[src/rtl/muldiv_unit.sv]
// muldiv_unit: multi-cycle MULT/MULTU/DIV/DIVU unit that owns the HI/LO registers.
// Each RUN cycle does one shift-add or restoring-divide step on operand magnitudes; FIN applies the sign fix.
module muldiv_unit #(
    parameter int W = 32
) (
    input  logic         CLK,
    input  logic         RST,
    input  logic         start,
    input  logic [1:0]   op,
    input  logic [W-1:0] opa,
    input  logic [W-1:0] opb,
    input  logic         hi_wen,
    input  logic         lo_wen,
    input  logic [W-1:0] wdat,
    output logic         busy,
    output logic         done,
    output logic [W-1:0] hi,
    output logic [W-1:0] lo
);
    localparam int CW = (W > 1) ? $clog2(W) : 1;

    typedef enum logic [1:0] {S_IDLE, S_RUN, S_FIN, S_DONE} state_t;

    state_t         state_q,    state_d;
    logic [CW-1:0]  count_q,    count_d;
    logic [2*W-1:0] acc_q,      acc_d;      // mul: {partial, multiplier}; div: {remainder, dividend->quotient}
    logic [W-1:0]   m_q,        m_d;        // multiplicand magnitude, or divisor magnitude
    logic           is_div_q,   is_div_d;
    logic           neg_res_q,  neg_res_d;
    logic           neg_rem_q,  neg_rem_d;
    logic           div_zero_q, div_zero_d;
    logic [W-1:0]   hi_q,       hi_d;
    logic [W-1:0]   lo_q,       lo_d;
    logic           busy_q,     busy_d;
    logic           done_q,     done_d;

    logic           signed_op;
    logic [W-1:0]   abs_a, abs_b;
    logic [W:0]     mul_sum, div_rem, div_diff;
    logic [2*W-1:0] prod_fix;
    logic [W-1:0]   quo_fix, rem_fix;

    // Datapath arithmetic shared by the FSM below.
    always_comb begin
        signed_op = op[0];
        abs_a     = (signed_op && opa[W-1]) ? ~opa + W'(1) : opa;
        abs_b     = (signed_op && opb[W-1]) ? ~opb + W'(1) : opb;
        mul_sum   = {1'b0, acc_q[2*W-1:W]} + (acc_q[0] ? {1'b0, m_q} : '0);
        div_rem   = {acc_q[2*W-1:W], acc_q[W-1]};
        div_diff  = div_rem - {1'b0, m_q};
        prod_fix  = neg_res_q ? ~acc_q + (2*W)'(1) : acc_q;
        // With a zero divisor the remainder path already reproduces the raw dividend.
        quo_fix   = div_zero_q ? '1 : (neg_res_q ? ~acc_q[W-1:0] + W'(1) : acc_q[W-1:0]);
        rem_fix   = neg_rem_q ? ~acc_q[2*W-1:W] + W'(1) : acc_q[2*W-1:W];
    end

    always_comb begin
        // NOTE: every _d gets a default first so no branch leaves it unassigned and infers a latch.
        state_d    = state_q;
        count_d    = count_q;
        acc_d      = acc_q;
        m_d        = m_q;
        is_div_d   = is_div_q;
        neg_res_d  = neg_res_q;
        neg_rem_d  = neg_rem_q;
        div_zero_d = div_zero_q;
        hi_d       = hi_q;
        lo_d       = lo_q;

        case (state_q)
            S_IDLE: begin
                if (hi_wen) hi_d = wdat;
                if (lo_wen) lo_d = wdat;
                if (start) begin
                    state_d    = S_RUN;
                    count_d    = '0;
                    is_div_d   = op[1];
                    neg_res_d  = signed_op && (opa[W-1] ^ opb[W-1]);
                    neg_rem_d  = signed_op && opa[W-1];
                    div_zero_d = (opb == '0);
                    m_d        = op[1] ? abs_b : abs_a;
                    acc_d      = {{W{1'b0}}, (op[1] ? abs_a : abs_b)};
                end
            end
            S_RUN: begin
                if (is_div_q) begin
                    if (!div_diff[W]) acc_d = {div_diff[W-1:0], acc_q[W-2:0], 1'b1};
                    else              acc_d = {div_rem[W-1:0],  acc_q[W-2:0], 1'b0};
                end else begin
                    acc_d = {mul_sum, acc_q[W-1:1]};
                end
                count_d = count_q + CW'(1);
                if (count_q == CW'(W - 1)) begin
                    state_d = S_FIN;
                    count_d = '0;
                end
            end
            S_FIN: begin
                if (is_div_q) begin
                    hi_d = rem_fix;
                    lo_d = quo_fix;
                end else begin
                    hi_d = prod_fix[2*W-1:W];
                    lo_d = prod_fix[W-1:0];
                end
                state_d = S_DONE;
            end
            default: state_d = S_IDLE;
        endcase

        busy_d = (state_d == S_RUN) || (state_d == S_FIN);
        done_d = (state_d == S_DONE);
    end

    always_ff @(posedge CLK) begin
        // NOTE: non-blocking assignments so every flop samples the pre-edge _d values together.
        if (RST) begin
            state_q    <= S_IDLE;
            count_q    <= '0;
            acc_q      <= '0;
            m_q        <= '0;
            is_div_q   <= 1'b0;
            neg_res_q  <= 1'b0;
            neg_rem_q  <= 1'b0;
            div_zero_q <= 1'b0;
            hi_q       <= '0;
            lo_q       <= '0;
            busy_q     <= 1'b0;
            done_q     <= 1'b0;
        end else begin
            state_q    <= state_d;
            count_q    <= count_d;
            acc_q      <= acc_d;
            m_q        <= m_d;
            is_div_q   <= is_div_d;
            neg_res_q  <= neg_res_d;
            neg_rem_q  <= neg_rem_d;
            div_zero_q <= div_zero_d;
            hi_q       <= hi_d;
            lo_q       <= lo_d;
            busy_q     <= busy_d;
            done_q     <= done_d;
        end
    end

    assign busy = busy_q;
    assign done = done_q;
    assign hi   = hi_q;
    assign lo   = lo_q;
endmodule

[config.mk]
export PLATFORM = ihp-sg13g2
export DESIGN_NAME = muldiv_unit
export DESIGN_NICKNAME = d
export VERILOG_FILES = /design/src/rtl/muldiv_unit.sv
export SDC_FILE = /design/constraint.sdc
export NUM_CORES = 1
export LEC_CHECK = 0
export BUFFER_PORTS_ARGS = -buffer_cell sg13g2_buf_2
export CORE_UTILIZATION = 47
export DETAILED_ROUTE_END_ITERATION = 6
export PLACE_DENSITY = 0.66
export SLEW_MARGIN = 30
export SYNTH_ARGS = -nofsm -noshare
export SYNTH_HDL_FRONTEND = slang
export SYNTH_SLANG_ARGS = --single-unit
[constraint.sdc]
create_clock -name CLK -period 6.7 [get_ports CLK]
set_input_delay 1.005 -clock CLK [delete_from_list [all_inputs] [get_ports CLK]]
set_output_delay 1.005 -clock CLK [all_outputs]
set_load 0.02 [all_outputs]
== Word level (Yosys, flattened, before mapping) ==
Index checks and enable logic that the tools add are counted.
Word-level totals
  register bits after elaboration: 173
  bits in latches: 0
  RAM bits: 0
  bits in read-only memories: 0
  input bits: 103
  memories: 0
Operators by class
  $add $sub $neg: 8
  $mul: 0
  div/mod/pow operators: 0
  magnitude comparators: 0
  eq/ne operators: 9
  shifts and indexed selects: 0
  multiplexer cells: 25
  bitwise operators: 6
  reduce and logical (&&, ||, !) cells: 12
Operators with widths (count)
  two-way mux 32 bit: 12
  two-way mux 64 bit: 4
  adder 32 x 1 -> 32 bit, second input constant: 4
  NOT 32 bit: 4
  one-hot mux 32 bit (2 select lines): 2
  one-hot mux 64 bit (2 select lines): 1
  adder 64 x 1 -> 64 bit, second input constant: 1
  NOT 64 bit: 1
  adder 32 x 32 -> 33 bit: 1
  subtractor 33 x 32 -> 33 bit: 1
  logical NOT 32 bit: 1
  two-way mux 5 bit: 2
  one-hot mux 5 bit (2 select lines): 1
  AND reduction 2 bit: 4
  equality test 2 bit, second input constant: 3
  inequality test 2 bit, second input constant: 3
  one-hot mux 2 bit (3 select lines): 1
  adder 5 x 1 -> 5 bit, second input constant: 1
  equality test 5 bit, second input constant: 1
  equality test 2 x 1 -> 1 bit, second input constant: 2
  two-way mux 2 bit: 2
  nonzero test 2 bit: 2
  logical AND 1 bit: 3
  logical NOT 2 bit: 1
  2 further kinds: 2

== Logic depth before layout (Yosys ltp) ==
Gate-level depths: netlist of the first run.
  word-level depth: 6
  mapped depth: 23
  mapped depth without buffers: 15

== Least setup slack after synthesis of the first run ==
No wires, ideal clock.
  path type: input-to-reg
  from: input port opb[1]
  to: register acc_q[30]
  arrival: 3243 ps
  data required time: 6578 ps
  slack: 3334 ps
  cell stages on the path: 19
  cell sequence: buf_2 nor4_1 nand4_1 nor4_2 nand4_1 or3_1 buf_2 or4_1 buf_1 nor3_1 nand2b_1 or2_1 buf_1 o21ai_1 xor2_1 mux2_1 o21ai_1 o21ai_1 nor2_1
On the way
  longest elaborated chain between the ends: 6
RTL lines
  start, declared: RTL line 11  | input logic [W-1:0] opb,
  NOT 32 bit: RTL line 47  | abs_b = (signed_op && opb[W-1]) ? ~opb + W'(1) : opb;
  adder 32 x 1 -> 32 bit: RTL line 47
  two-way mux 32 bit: RTL line 47
  two-way mux 32 bit: RTL line 82  | acc_d = {{W{1'b0}}, (op[1] ? abs_a : abs_b)};
  two-way mux 64 bit: RTL line 74  | if (start) begin
  one-hot mux 64 bit (2 select lines): RTL line 70  | case (state_q)
  end signal, assigned: RTL line 120  | acc_q <= '0;
  end signal, assigned: RTL line 133  | acc_q <= acc_d;
  end, declared: RTL line 26  | logic [2*W-1:0] acc_q, acc_d;
Every way passes these cells. The select of a mux whose other input is x is not followed.
A chain may end at the register's enable or synchronous reset.

== Worst setup path after layout of the first run ==
  from: register acc_q[1]
  to: register hi_q[18] (netlist: hi[18])
On the way
  longest elaborated chain between the ends: 5
RTL lines
  NOT 64 bit: RTL line 51  | prod_fix = neg_res_q ? ~acc_q + (2*W)'(1) : acc_q;
  adder 64 x 1 -> 64 bit: RTL line 51
  two-way mux 64 bit: RTL line 51
  two-way mux 32 bit: RTL line 99  | if (is_div_q) begin
  one-hot mux 32 bit (2 select lines): RTL line 70
  end signal, assigned: RTL line 139  | hi_q <= hi_d;
  end, declared: RTL line 32  | logic [W-1:0] hi_q, hi_d;
Every way passes these cells.

==> summary.txt, run 1 <==
Detailed routing
  – 1st-iter DRT viols: 1,282
  – Routed wl Metal4: 4480 um
  – WL Metal3: 36,400 um
  – Routed len/inst: 29.6 um
  – Vias: 16,800
  – TritonRoute pass-1 iters: 5
  – Drt via density: 6.37
  – Metal2 WL: 37,000 um
  – Routed wire length: 78,000 um
  – Remaining antenna violation count: 0
  – Drt drc: 0

Outcome
  – Outcome: finished, violations left
  – Failing checks: max-fanout violations

Setup path
  – Critical Path RT: 6.96 ns
  – CP Launch Type: register
  – Critical path class: register to register
  – Register-to-register path setup slack: 3.10 ns
  – CP Max Fanout: 6
  – CP Capture Type: register
  – Critical Path AT: 3.85 ns

Layout
  – Layout Nets: 2,732
  – Commonest non-fill, non-tap cell in the layout: nor2_1
  – Most frequent cells in the layout: 275 x nor2_1, 260 x o21ai_1, 211 x buf_1, 207 x nand2_1
  – Fin area: 33,100 sq um
  – Diode count: 0
  – Fraction of final layout cells sized beyond drive strength 1: 8.79%
  – P&R area growth vs syn: 12.4%

Clocking
  – Inserted Clock Buffers: 49
  – Hold Buf Count CTS: 0
  – Worst skew pair latency: 0.38 ns
  – Clk sink count: 173
  – # Post-CTS Setup Buffers: 0
  – Root Buffer: buf_8
  – Clock tree from TritonCTS: built
  – H-tree depth: 5
  – Reg clk slew, reported paths: 0.03 ns
  – CTS resizes: 0
  – Longest Clk Path Bufs: 3

Global routing
  – First-pass GRT wire length: 116,000 um
  – Vias in the first global route: 16,400
  – Initial antenna violation count: 0
  – GRT Total Usage: 12.3%
  – Largest net degree at the start of global routing: 17
  – GRT Residual Overflow: 0

Yosys
  – Post-Synthesis Cells: 2,318
  – Unique masters post-synth: 35
  – Yosys warns: 1
  – Seq/Total Area, Yosys: 28.7%
  – Netlist Area Pre-Place: 29,500 sq um
  – Syn Area/Cell: 12.7 sq um
  – Synthesized flop and latch total: 173

Timing
  – Final worst-path cycle share: 53.7%
  – Fin Hold WS: 0.314 ns
  – Final Max Slew Viols: 0
  – RSZ-0062 raised after global routing: false
  – Sum Neg Setup Slack: 0 ns
  – Maximum clock frequency: 278 MHz
  – Final Hold Viols: 0
  – Headroom to the max-slew limit: 78.5%
  – Worst Max-Slew Pin Slew: 0.539 ns
  – Clk_skew: 0.00880 ns
  – Min Clock Period, post-route: 3.60 ns
  – Final number of setup-violating endpoints: 0
  – Pins over their fanout limit: 1

Die
  – Initial Utilization: 48.0%
  – Die width: 285 um
  – Die H: 285 um
  – FP Rows: 65
  – Tapcell count: 0
  – Core area: 61,400 sq um
  – Die footprint: 81,500 sq um
  – IO Count: 169

Power
  – PD cells: 99.0 nW/um^2
  – Static Leakage: 1910 nW
  – Worst VDD drop: 3.16 mV
  – Overall Power: 3.28 mW

Placement
  – Port Buffer Count: 168
  – GP Congestion: 0.591
  – HPWL after DPL: 64,100 um
  – Post-DP Area: 31,600 sq um

Hold path
  – Type of the most critical hold path: register to register

Job
  – Max cap viols: 0
-- synth_stat cells --
master | n | share of area (%)
a22oi_1 | 52 | 1.9
nor3_1 | 65 | 2.0
nand3_1 | 45 | 1.4
xor2_1 | 84 | 4.1
a21oi_1 | 154 | 4.7
mux2_1 | 96 | 5.9
a21o_1 | 27 | 1.2
and3_1 | 6 | 0.26
nor2_1 | 275 | 6.8
a221oi_1 | 63 | 3.1
nor4_1 | 24 | 0.89
nor4_2 | 7 | 0.52
nand4_1 | 24 | 0.89
nand3b_1 | 10 | 0.43
xnor2_1 | 167 | 8.2
dfrbpq_1 | 173 | 29
buf_1 | 265 | 6.5
inv_1 | 78 | 1.4
buf_8 | 2 | 0.16
or4_1 | 5 | 0.25
o21ai_1 | 260 | 8.0
or3_1 | 10 | 0.43
nor2b_1 | 62 | 1.9
and4_1 | 2 | 0.098
a21oi_2 | 2 | 0.098
nor3_2 | 3 | 0.17
or2_1 | 26 | 0.80
tiehi | 1 | 0.025
nor2_2 | 1 | 0.037
and2_1 | 33 | 1.0
nand2b_2 | 2 | 0.098
nand2_1 | 207 | 5.1
buf_2 | 17 | 0.52
buf_4 | 7 | 0.34
nand2b_1 | 63 | 1.9
-- stage by stage --
stage / utilization, % / setup WS, ns / std cells
floorplan: - / 3.33 / 2490
global placement: 51.4 / 2.90 / 2578
detailed placement: 51.4 / 2.82 / 2578
CTS: 53.9 / 3.16 / 2640
global route: 53.9 / 2.88 / 2640
finish: 53.9 / 3.10 / 2640
-- worst max-delay path, cell delays in order, from the launching register on --
cell and delay [ns]:
dfrbpq_1 0.22, or4_1 0.29, nor4_2 0.21, nand4_1 0.25, nor4_2 0.26, nand4_1 0.36
or3_1 0.28, o21ai_1 0.33, nand4_1 0.28, nor4_2 0.18, nand3_1 0.31, o21ai_1 0.18
xnor2_1 0.25, o21ai_1 0.09
-- flip-flops by register name, summed over array words and instances (netlist names) --
name        flops
done            1
lo             32
m_q            32
neg_res_q       1
div_zero_q      1
state_q         2
count_q         5
is_div_q        1
neg_rem_q       1
hi             32
busy            1
acc_q          64
-- layer usage --
metal / up-vias / part of all wire [%] / GRT usage (%)
Metal1: 8371 / - / -
Metal3: 659 / 47 / 20.7
Metal2: 7788 / 47 / 28.9
Metal4: 9 / 5.7 / 0.468
Metal5: - / 0.16 / 0
-- power by group --
| part | total [mW] | switching [mW] | internal, mW |
|---|---|---|---|
| logic | 0.643 | 0.390 | 0.253 |
| clock network | 1.09 | 0.371 | 0.715 |
| registers | 1.55 | 0.0615 | 1.49 |
| total | 3.28 | 0.822 | 2.46 |
-- worst paths after layout --
check | startpoint | to | cells after the start
max | acc_q[1] | hi[18] | 13
min | m_q[4] | m_q[4] | 2
max reg2reg | acc_q[1] | hi[18] | 13
min reg2reg | m_q[4] | m_q[4] | 2
-- final cells by class --
type / instances / area (sq um)
Timing Repair Buffer: 379 / 3060
Inverter: 78 / 425
Multi-Input combinational cell: 1775 / 18400
Fill cell: 3606 / 28300
Tie cell: 173 / 1260
Clock inverter: 13 / 70.8
Clock buffer: 49 / 1500
Sequential cell: 173 / 8480
-- cell families after synthesis --
family	count (synthesis)	share of synthesized area, %
AO/OA/AOI/OAI	558	19.0
XOR/XNOR	251	12.4
buffers and inverters	369	8.99
flip-flops	173	28.7
multiplexers	96	5.91
other	1	0.0246
AND/OR/NAND/NOR	870	25.0
Note: power is estimated with default switching activity, not from simulation.
==> inputs of run 2 (changes only) <==
--- a/config.mk
+++ b/config.mk
@@ -8,7 +8,7 @@
 export BUFFER_PORTS_ARGS = -buffer_cell sg13g2_buf_2
 export CORE_UTILIZATION = 47
 export DETAILED_ROUTE_END_ITERATION = 6
-export PLACE_DENSITY = 0.66
+export PLACE_DENSITY = 0.68
 export SLEW_MARGIN = 30
 export SYNTH_ARGS = -nofsm -noshare
 export SYNTH_HDL_FRONTEND = slang
==> constraint.sdc (replaced) <==
create_clock -name CLK -period 3 [get_ports CLK]
set_input_delay 0.45 -clock CLK [delete_from_list [all_inputs] [get_ports CLK]]
set_output_delay 0.45 -clock CLK [all_outputs]
set_load 0.02 [all_outputs]
==> summary.txt, run 2 (synthesis results as in run 1) <==
Outcome
  – Outcome: finished, violations left
  – Failing checks: max-fanout violations

Setup path
  – Critical path class: register to register
  – CP max stage cell: dfrbpq_1
  – CP max stage delay: 0.25 ns (-0.11 ns)
  – CP Capture Type: register
  – CP Max Fanout: 8 (+2)
  – CP Buf/Inv Count: 1 (+1)
  – Critical Path RT: 3.26 ns (-3.70 ns)
  – Cell family with most CP delay: compound AO/OA/AOI/OAI gates
  – CP Launch Type: register
  – Crit-path cells: a22oi_1 -> o21ai_1 -> a21o_1 -> a22oi_1 -> o21ai_1 -> or2_1 -> a22oi_1 -> o21ai_1 -> buf_2 -> a221oi_1 -> nor4_1 -> nor3_1 -> a21oi_1 -> nor3_1 -> o21ai_1 -> a21o_1
  – Critical Path AT: 3.11 ns (-0.74 ns)
  – Most frequent CP cell: o21ai_1

Timing
  – Clk_skew: 0.0104 ns (+0.00165 ns)
  – Final number of setup-violating endpoints: 0 (unchanged)
  – Pins over their fanout limit: 1 (unchanged)
  – Final Hold Viols: 0 (unchanged)
  – Final setup margin: 0.151 ns (-2.95 ns)
  – Headroom to the max-slew limit: 80.3% (+1.8 points)
  – Sum Neg Setup Slack: 0 ns (unchanged)
  – Worst Max-Slew Pin Slew: 0.495 ns (-0.0440 ns)
  – Maximum clock frequency: 351 MHz (+26%)
  – Final worst-path cycle share: 95.0% (+41 points)
  – Final Max Slew Viols: 0 (unchanged)
  – Min Clock Period, post-route: 2.85 ns (-0.748 ns)
  – Fin Hold WS: 0.319 ns (+0.00531 ns)

Detailed routing
  – Drt via density: 6.38 (+0.11%)
  – Routed wl Metal4: 4490 um (+0.34%)
  – Remaining antenna violation count: 0 (unchanged)
  – Vias: 17,200 (+1.9%)
  – TritonRoute pass-1 iters: 5 (unchanged)
  – WL Metal3: 36,900 um (+1.4%)
  – Routed wire length: 78,800 um (+1.1%)
  – Metal2 WL: 37,200 um (+0.68%)
  – Routed len/inst: 29.3 um (-0.74%)
  – 1st-iter DRT viols: 1,419 (+11%)
  – Drt drc: 0 (unchanged)

Placement
  – Placed cells: 2,616 (+1.5%)
  – HPWL after DPL: 65,000 um (+1.4%)
  – Post-DP Area: 31,900 sq um (+0.91%)
  – Pre-CTS WS: -0.0518 ns (-2.87 ns)
  – GP Congestion: 0.581 (-1.7%)
  – Port Buffer Count: 168 (unchanged)

Clocking
  – Worst skew pair latency: 0.38 ns (about the same)
  – Inserted Clock Buffers: 49 (unchanged)
  – Longest Clk Path Bufs: 3 (unchanged)
  – Clk sink count: 173 (unchanged)
  – H-tree depth: 5 (unchanged)
  – Root Buffer: buf_8
  – Reg clk slew, reported paths: 0.03 ns (about the same)
  – Clock tree from TritonCTS: built

Layout
  – Fin area: 33,500 sq um (+1.2%)
  – Commonest non-fill, non-tap cell in the layout: nor2_1
  – Max reg flops: 64 (unchanged)
  – Most frequent cells in the layout: 275 x nor2_1, 260 x o21ai_1, 245 x buf_1, 207 x nand2_1, 180 x buf_2
  – Fraction of final layout cells sized beyond drive strength 1: 9.23% (+0.44 points)
  – Non-Filler Instances: 2,688 (+1.8%)
  – Final design utilization: 54.6% (+0.64 points)
  – P&R area growth vs syn: 13.7%
  – Diode count: 0 (unchanged)
  – Most flops, register: acc_q
  – Layout Nets: 2,780 (+1.8%)

Power
  – Overall Power: 7.35 mW (+120%)
  – Static Leakage: 1890 nW (-1.3%)
  – Worst VDD drop: 3.77 mV (+19%)
  – PD cells: 219 nW/um^2 (+120%)

Global routing
  – First-pass GRT wire length: 118,000 um (+1.2%)
  – GRT Total Usage: 12.4% (+0.12 points)
  – Initial antenna violation count: 0 (unchanged)
  – Vias in the first global route: 16,600 (+1.3%)
  – Largest net degree at the start of global routing: 17 (unchanged)
  – GRT Residual Overflow: 0 (unchanged)

Die
  – Core area: 61,400 sq um (unchanged)
  – Die H: 285 um (unchanged)
  – Tapcell count: 0 (unchanged)
  – Die footprint: 81,500 sq um (unchanged)
  – IO Count: 169 (unchanged)
  – Initial Utilization: 48.0% (unchanged)
  – Die width: 285 um (unchanged)
  – FP Rows: 65 (unchanged)

Hold path
  – Type of the most critical hold path: input pin to register

Job
  – Max cap viols: 0 (unchanged)
-- run 2: final cells by class --
cell class,count,area [sq um]
Clock inverter,13,70.8
Fill cell,3585,27900
Timing Repair Buffer,427,3440
Inverter,78,425
Clock buffer,49,1500
Multi-Input combinational cell,1775,18400
Sequential cell,173,8480
Tie cell,173,1260
-- run 2: worst paths after layout --
check / from / endpoint / slack (ns) / depth (start not counted)
worst min register to register: neg_rem_q / neg_rem_q / 0.33 / 2
worst max register to register: acc_q[33] / acc_q[63] / 0.15 / 16
worst max-delay path: acc_q[33] / acc_q[63] / 0.15 / 16
worst min-delay path: wdat[2] / hi[2] / 0.32 / 3
-- run 2: power breakdown --
part | internal (mW) | total [mW] | switching [mW]
Sequential | 3.32 | 3.46 | 0.137
Clock | 1.60 | 2.42 | 0.824
Combinational | 0.584 | 1.47 | 0.886
Total | 5.51 | 7.35 | 1.85
-- run 2: worst reg2reg max path, stage by stage, from the launching register on --
cell and delay (ns):
dfrbpq_1 0.25, a22oi_1 0.15, o21ai_1 0.15, a21o_1 0.15, a22oi_1 0.17, o21ai_1 0.20
or2_1 0.20, a22oi_1 0.22, o21ai_1 0.10, buf_2 0.10, a221oi_1 0.18, nor4_1 0.11
nor3_1 0.22, a21oi_1 0.08, nor3_1 0.22, o21ai_1 0.12, a21o_1 0.13
-- run 2: per-layer routing --
| layer | share of wire [%] | GRT usage (%) |
|---|---|---|
| Metal5 | 0.24 | 0 |
| Metal4 | 5.7 | 0.479 |
| Metal3 | 47 | 21.0 |
| Metal2 | 47 | 29.0 |
-- run 2: repair_timing --
| item | CTS | global route |
|---|---|---|
| hold endpoints to repair | 0 | 0 |
| gates resized for setup | 0 | 6 |
| hold buffers | 0 | 0 |
| setup buffers | 0 | 10 |
| endpoints found under the setup margin | 0 | 20 |
==> inputs of run 3 (changes only) <==
--- a/config.mk
+++ b/config.mk
@@ -6,9 +6,9 @@
 export NUM_CORES = 1
 export LEC_CHECK = 0
 export BUFFER_PORTS_ARGS = -buffer_cell sg13g2_buf_2
-export CORE_UTILIZATION = 47
+export CORE_UTILIZATION = 50
 export DETAILED_ROUTE_END_ITERATION = 6
-export PLACE_DENSITY = 0.68
+export PLACE_DENSITY = 0.69
 export SLEW_MARGIN = 30
 export SYNTH_ARGS = -nofsm -noshare
 export SYNTH_HDL_FRONTEND = slang
==> constraint.sdc (replaced) <==
create_clock -name CLK -period 3.3 [get_ports CLK]
set_input_delay 0.495 -clock CLK [delete_from_list [all_inputs] [get_ports CLK]]
set_output_delay 0.495 -clock CLK [all_outputs]
set_load 0.02 [all_outputs]
==> summary.txt, run 3 (synthesis results as in run 1) <==
Global routing
  – Initial antenna violation count: 0 (unchanged)
  – Largest net degree at the start of global routing: 17 (unchanged)
  – GRT Total Usage: 13.0% (+0.56 points)
  – GRT Residual Overflow: 0 (unchanged)
  – Vias in the first global route: 16,400 (-1.4%)
  – First-pass GRT wire length: 116,000 um (-1.1%)

Layout
  – Most frequent cells in the layout: 275 x nor2_1, 260 x o21ai_1, 230 x buf_1, 207 x nand2_1, 174 x buf_2
  – Diode count: 0 (unchanged)
  – P&R area growth vs syn: 13.1%
  – Commonest non-fill, non-tap cell in the layout: nor2_1
  – Layout fillers: 3,330 (-7.1%)
  – Fin area: 33,300 sq um (-0.56%)
  – Layout Nets: 2,758 (-0.79%)
  – Most flops, register: acc_q
  – Max reg flops: 64 (unchanged)
  – Fraction of final layout cells sized beyond drive strength 1: 8.96% (-0.26 points)

Timing
  – Clk_skew: 0.0126 ns (+0.00220 ns)
  – Final number of setup-violating endpoints: 0 (unchanged)
  – Final worst-path cycle share: 95.7% (+0.77 points)
  – Final Hold Viols: 0 (unchanged)
  – Final Max Slew Viols: 0 (unchanged)
  – Min Clock Period, post-route: 3.16 ns (+0.310 ns)
  – Maximum clock frequency: 317 MHz (-9.8%)
  – Headroom to the max-slew limit: 74.8% (-5.4 points)
  – Worst Max-Slew Pin Slew: 0.631 ns (+0.136 ns)
  – Fin Hold WS: 0.317 ns (-0.00194 ns)
  – Pins over their fanout limit: 1 (unchanged)

Clocking
  – Worst skew pair latency: 0.38 ns (about the same)
  – Inserted Clock Buffers: 49 (unchanged)
  – Root Buffer: buf_8
  – H-tree depth: 5 (unchanged)
  – Hold Buf Count CTS: 0 (unchanged)
  – # Post-CTS Setup Buffers: 0 (unchanged)
  – Clock tree from TritonCTS: built
  – Reg clk slew, reported paths: 0.03 ns (about the same)
  – Longest Clk Path Bufs: 3 (unchanged)
  – CTS resizes: 0 (unchanged)
  – Clk sink count: 173 (unchanged)

Detailed routing
  – Routed wl Metal4: 4800 um (+6.8%)
  – Routed wire length: 77,900 um (-1.2%)
  – Highest Signal Layer: Metal5
  – Remaining antenna violation count: 0 (unchanged)
  – Drt drc: 0 (unchanged)
  – Drt via density: 6.36 (-0.26%)
  – Routed len/inst: 29.2 um (-0.37%)
  – TritonRoute pass-1 iters: 5 (unchanged)
  – Vias: 17,000 (-1.1%)
  – Metal2 WL: 37,100 um (-0.23%)
  – 1st-iter DRT viols: 1,369 (-3.5%)
  – WL Metal3: 35,800 um (-3.2%)

Setup path
  – Critical Path AT: 3.41 ns (+0.30 ns)
  – Critical path class: register to register
  – CP Launch Type: register
  – CP Max Fanout: 6 (-2)
  – CP Capture Type: register
  – Critical Path RT: 3.55 ns (+0.29 ns)

Placement
  – Post-DP Area: 31,700 sq um (-0.35%)
  – HPWL after DPL: 64,100 um (-1.4%)
  – Port Buffer Count: 168 (unchanged)
  – GP Congestion: 0.596 (+2.5%)

Power
  – PD cells: 200 nW/um^2 (-8.7%)
  – Static Leakage: 1670 nW (-12%)
  – Worst VDD drop: 3.56 mV (-5.7%)
  – Overall Power: 6.68 mW (-9.2%)

Die
  – Core area: 57,700 sq um (-6.1%)
  – Die footprint: 77,200 sq um (-5.3%)
  – Tapcell count: 0 (unchanged)
  – Die width: 278 um (-2.7%)
  – Die H: 278 um (-2.7%)
  – FP Rows: 63 (-3.1%)
  – Initial Utilization: 51.1% (+3.1 points)
  – IO Count: 169 (unchanged)

Outcome
  – Failing checks: max-fanout violations
  – Outcome: finished, violations left

Hold path
  – Type of the most critical hold path: register to register

Job
  – Max cap viols: 0 (unchanged)
## run 3: final timing paths
path                  start   endpoint  slack, ns  cells past startpoint
hold reg to reg   neg_rem_q  neg_rem_q       0.32                      2
setup reg to reg   acc_q[1]     hi[17]       0.14                     18
hold / removal    neg_rem_q  neg_rem_q       0.32                      2
setup / recovery   acc_q[1]     hi[17]       0.14                     18
## run 3: layout make-up
type / count / area, sq um / share of cell area [%]
clock inverters: 13 / 70.8 / 0.212
tie cells: 173 / 1260 / 3.77
clock buffers: 49 / 1500 / 4.51
repair buffers: 405 / 3260 / 9.78
flip-flops and latches: 173 / 8480 / 25.4
inverters: 78 / 425 / 1.27
multi-input cells: 1775 / 18400 / 55.0
## run 3: where the power goes
group	switching, mW	internal [mW]	total, mW
clock	0.761	1.45	2.21
combinational	0.802	0.523	1.32
sequential	0.118	3.02	3.14
## run 3: routing by layer
| layer | GRT usage, % | vias up |
|---|---|---|
| Metal1 | - | 8427 |
| Metal2 | 30.9 | 7813 |
| Metal3 | 21.3 | 707 |
| Metal4 | 0.731 | 20 |
| Metal5 | 0.0135 | - |
## run 3: critical path, stage by stage (launching register included)
cell and delay, ns:
dfrbpq_1 0.22, or4_1 0.29, nor4_2 0.20, nand4_1 0.29, nor4_2 0.23, nand4_1 0.20, or3_1 0.22, o21ai_1 0.11
buf_2 0.13, buf_1 0.09, nand4_1 0.21, nor4_2 0.19, nand3_1 0.13, buf_4 0.12, nor4_2 0.10, nor2_1 0.07
xor2_1 0.10, nor2_2 0.05, nor3_1 0.07
## run 3: stage by stage
stage	setup TNS [ns]	worst slack (ns)	utilization, %	cells
finish	0	0.141	57.8	2666
global route	-0.0544	-0.0429	57.8	2666
CTS	0	0.0510	57.7	2663
detailed placement	0	0.0521	55.0	2601
global placement	0	0.188	55.0	2601
floorplan	0	0.444	-	2490
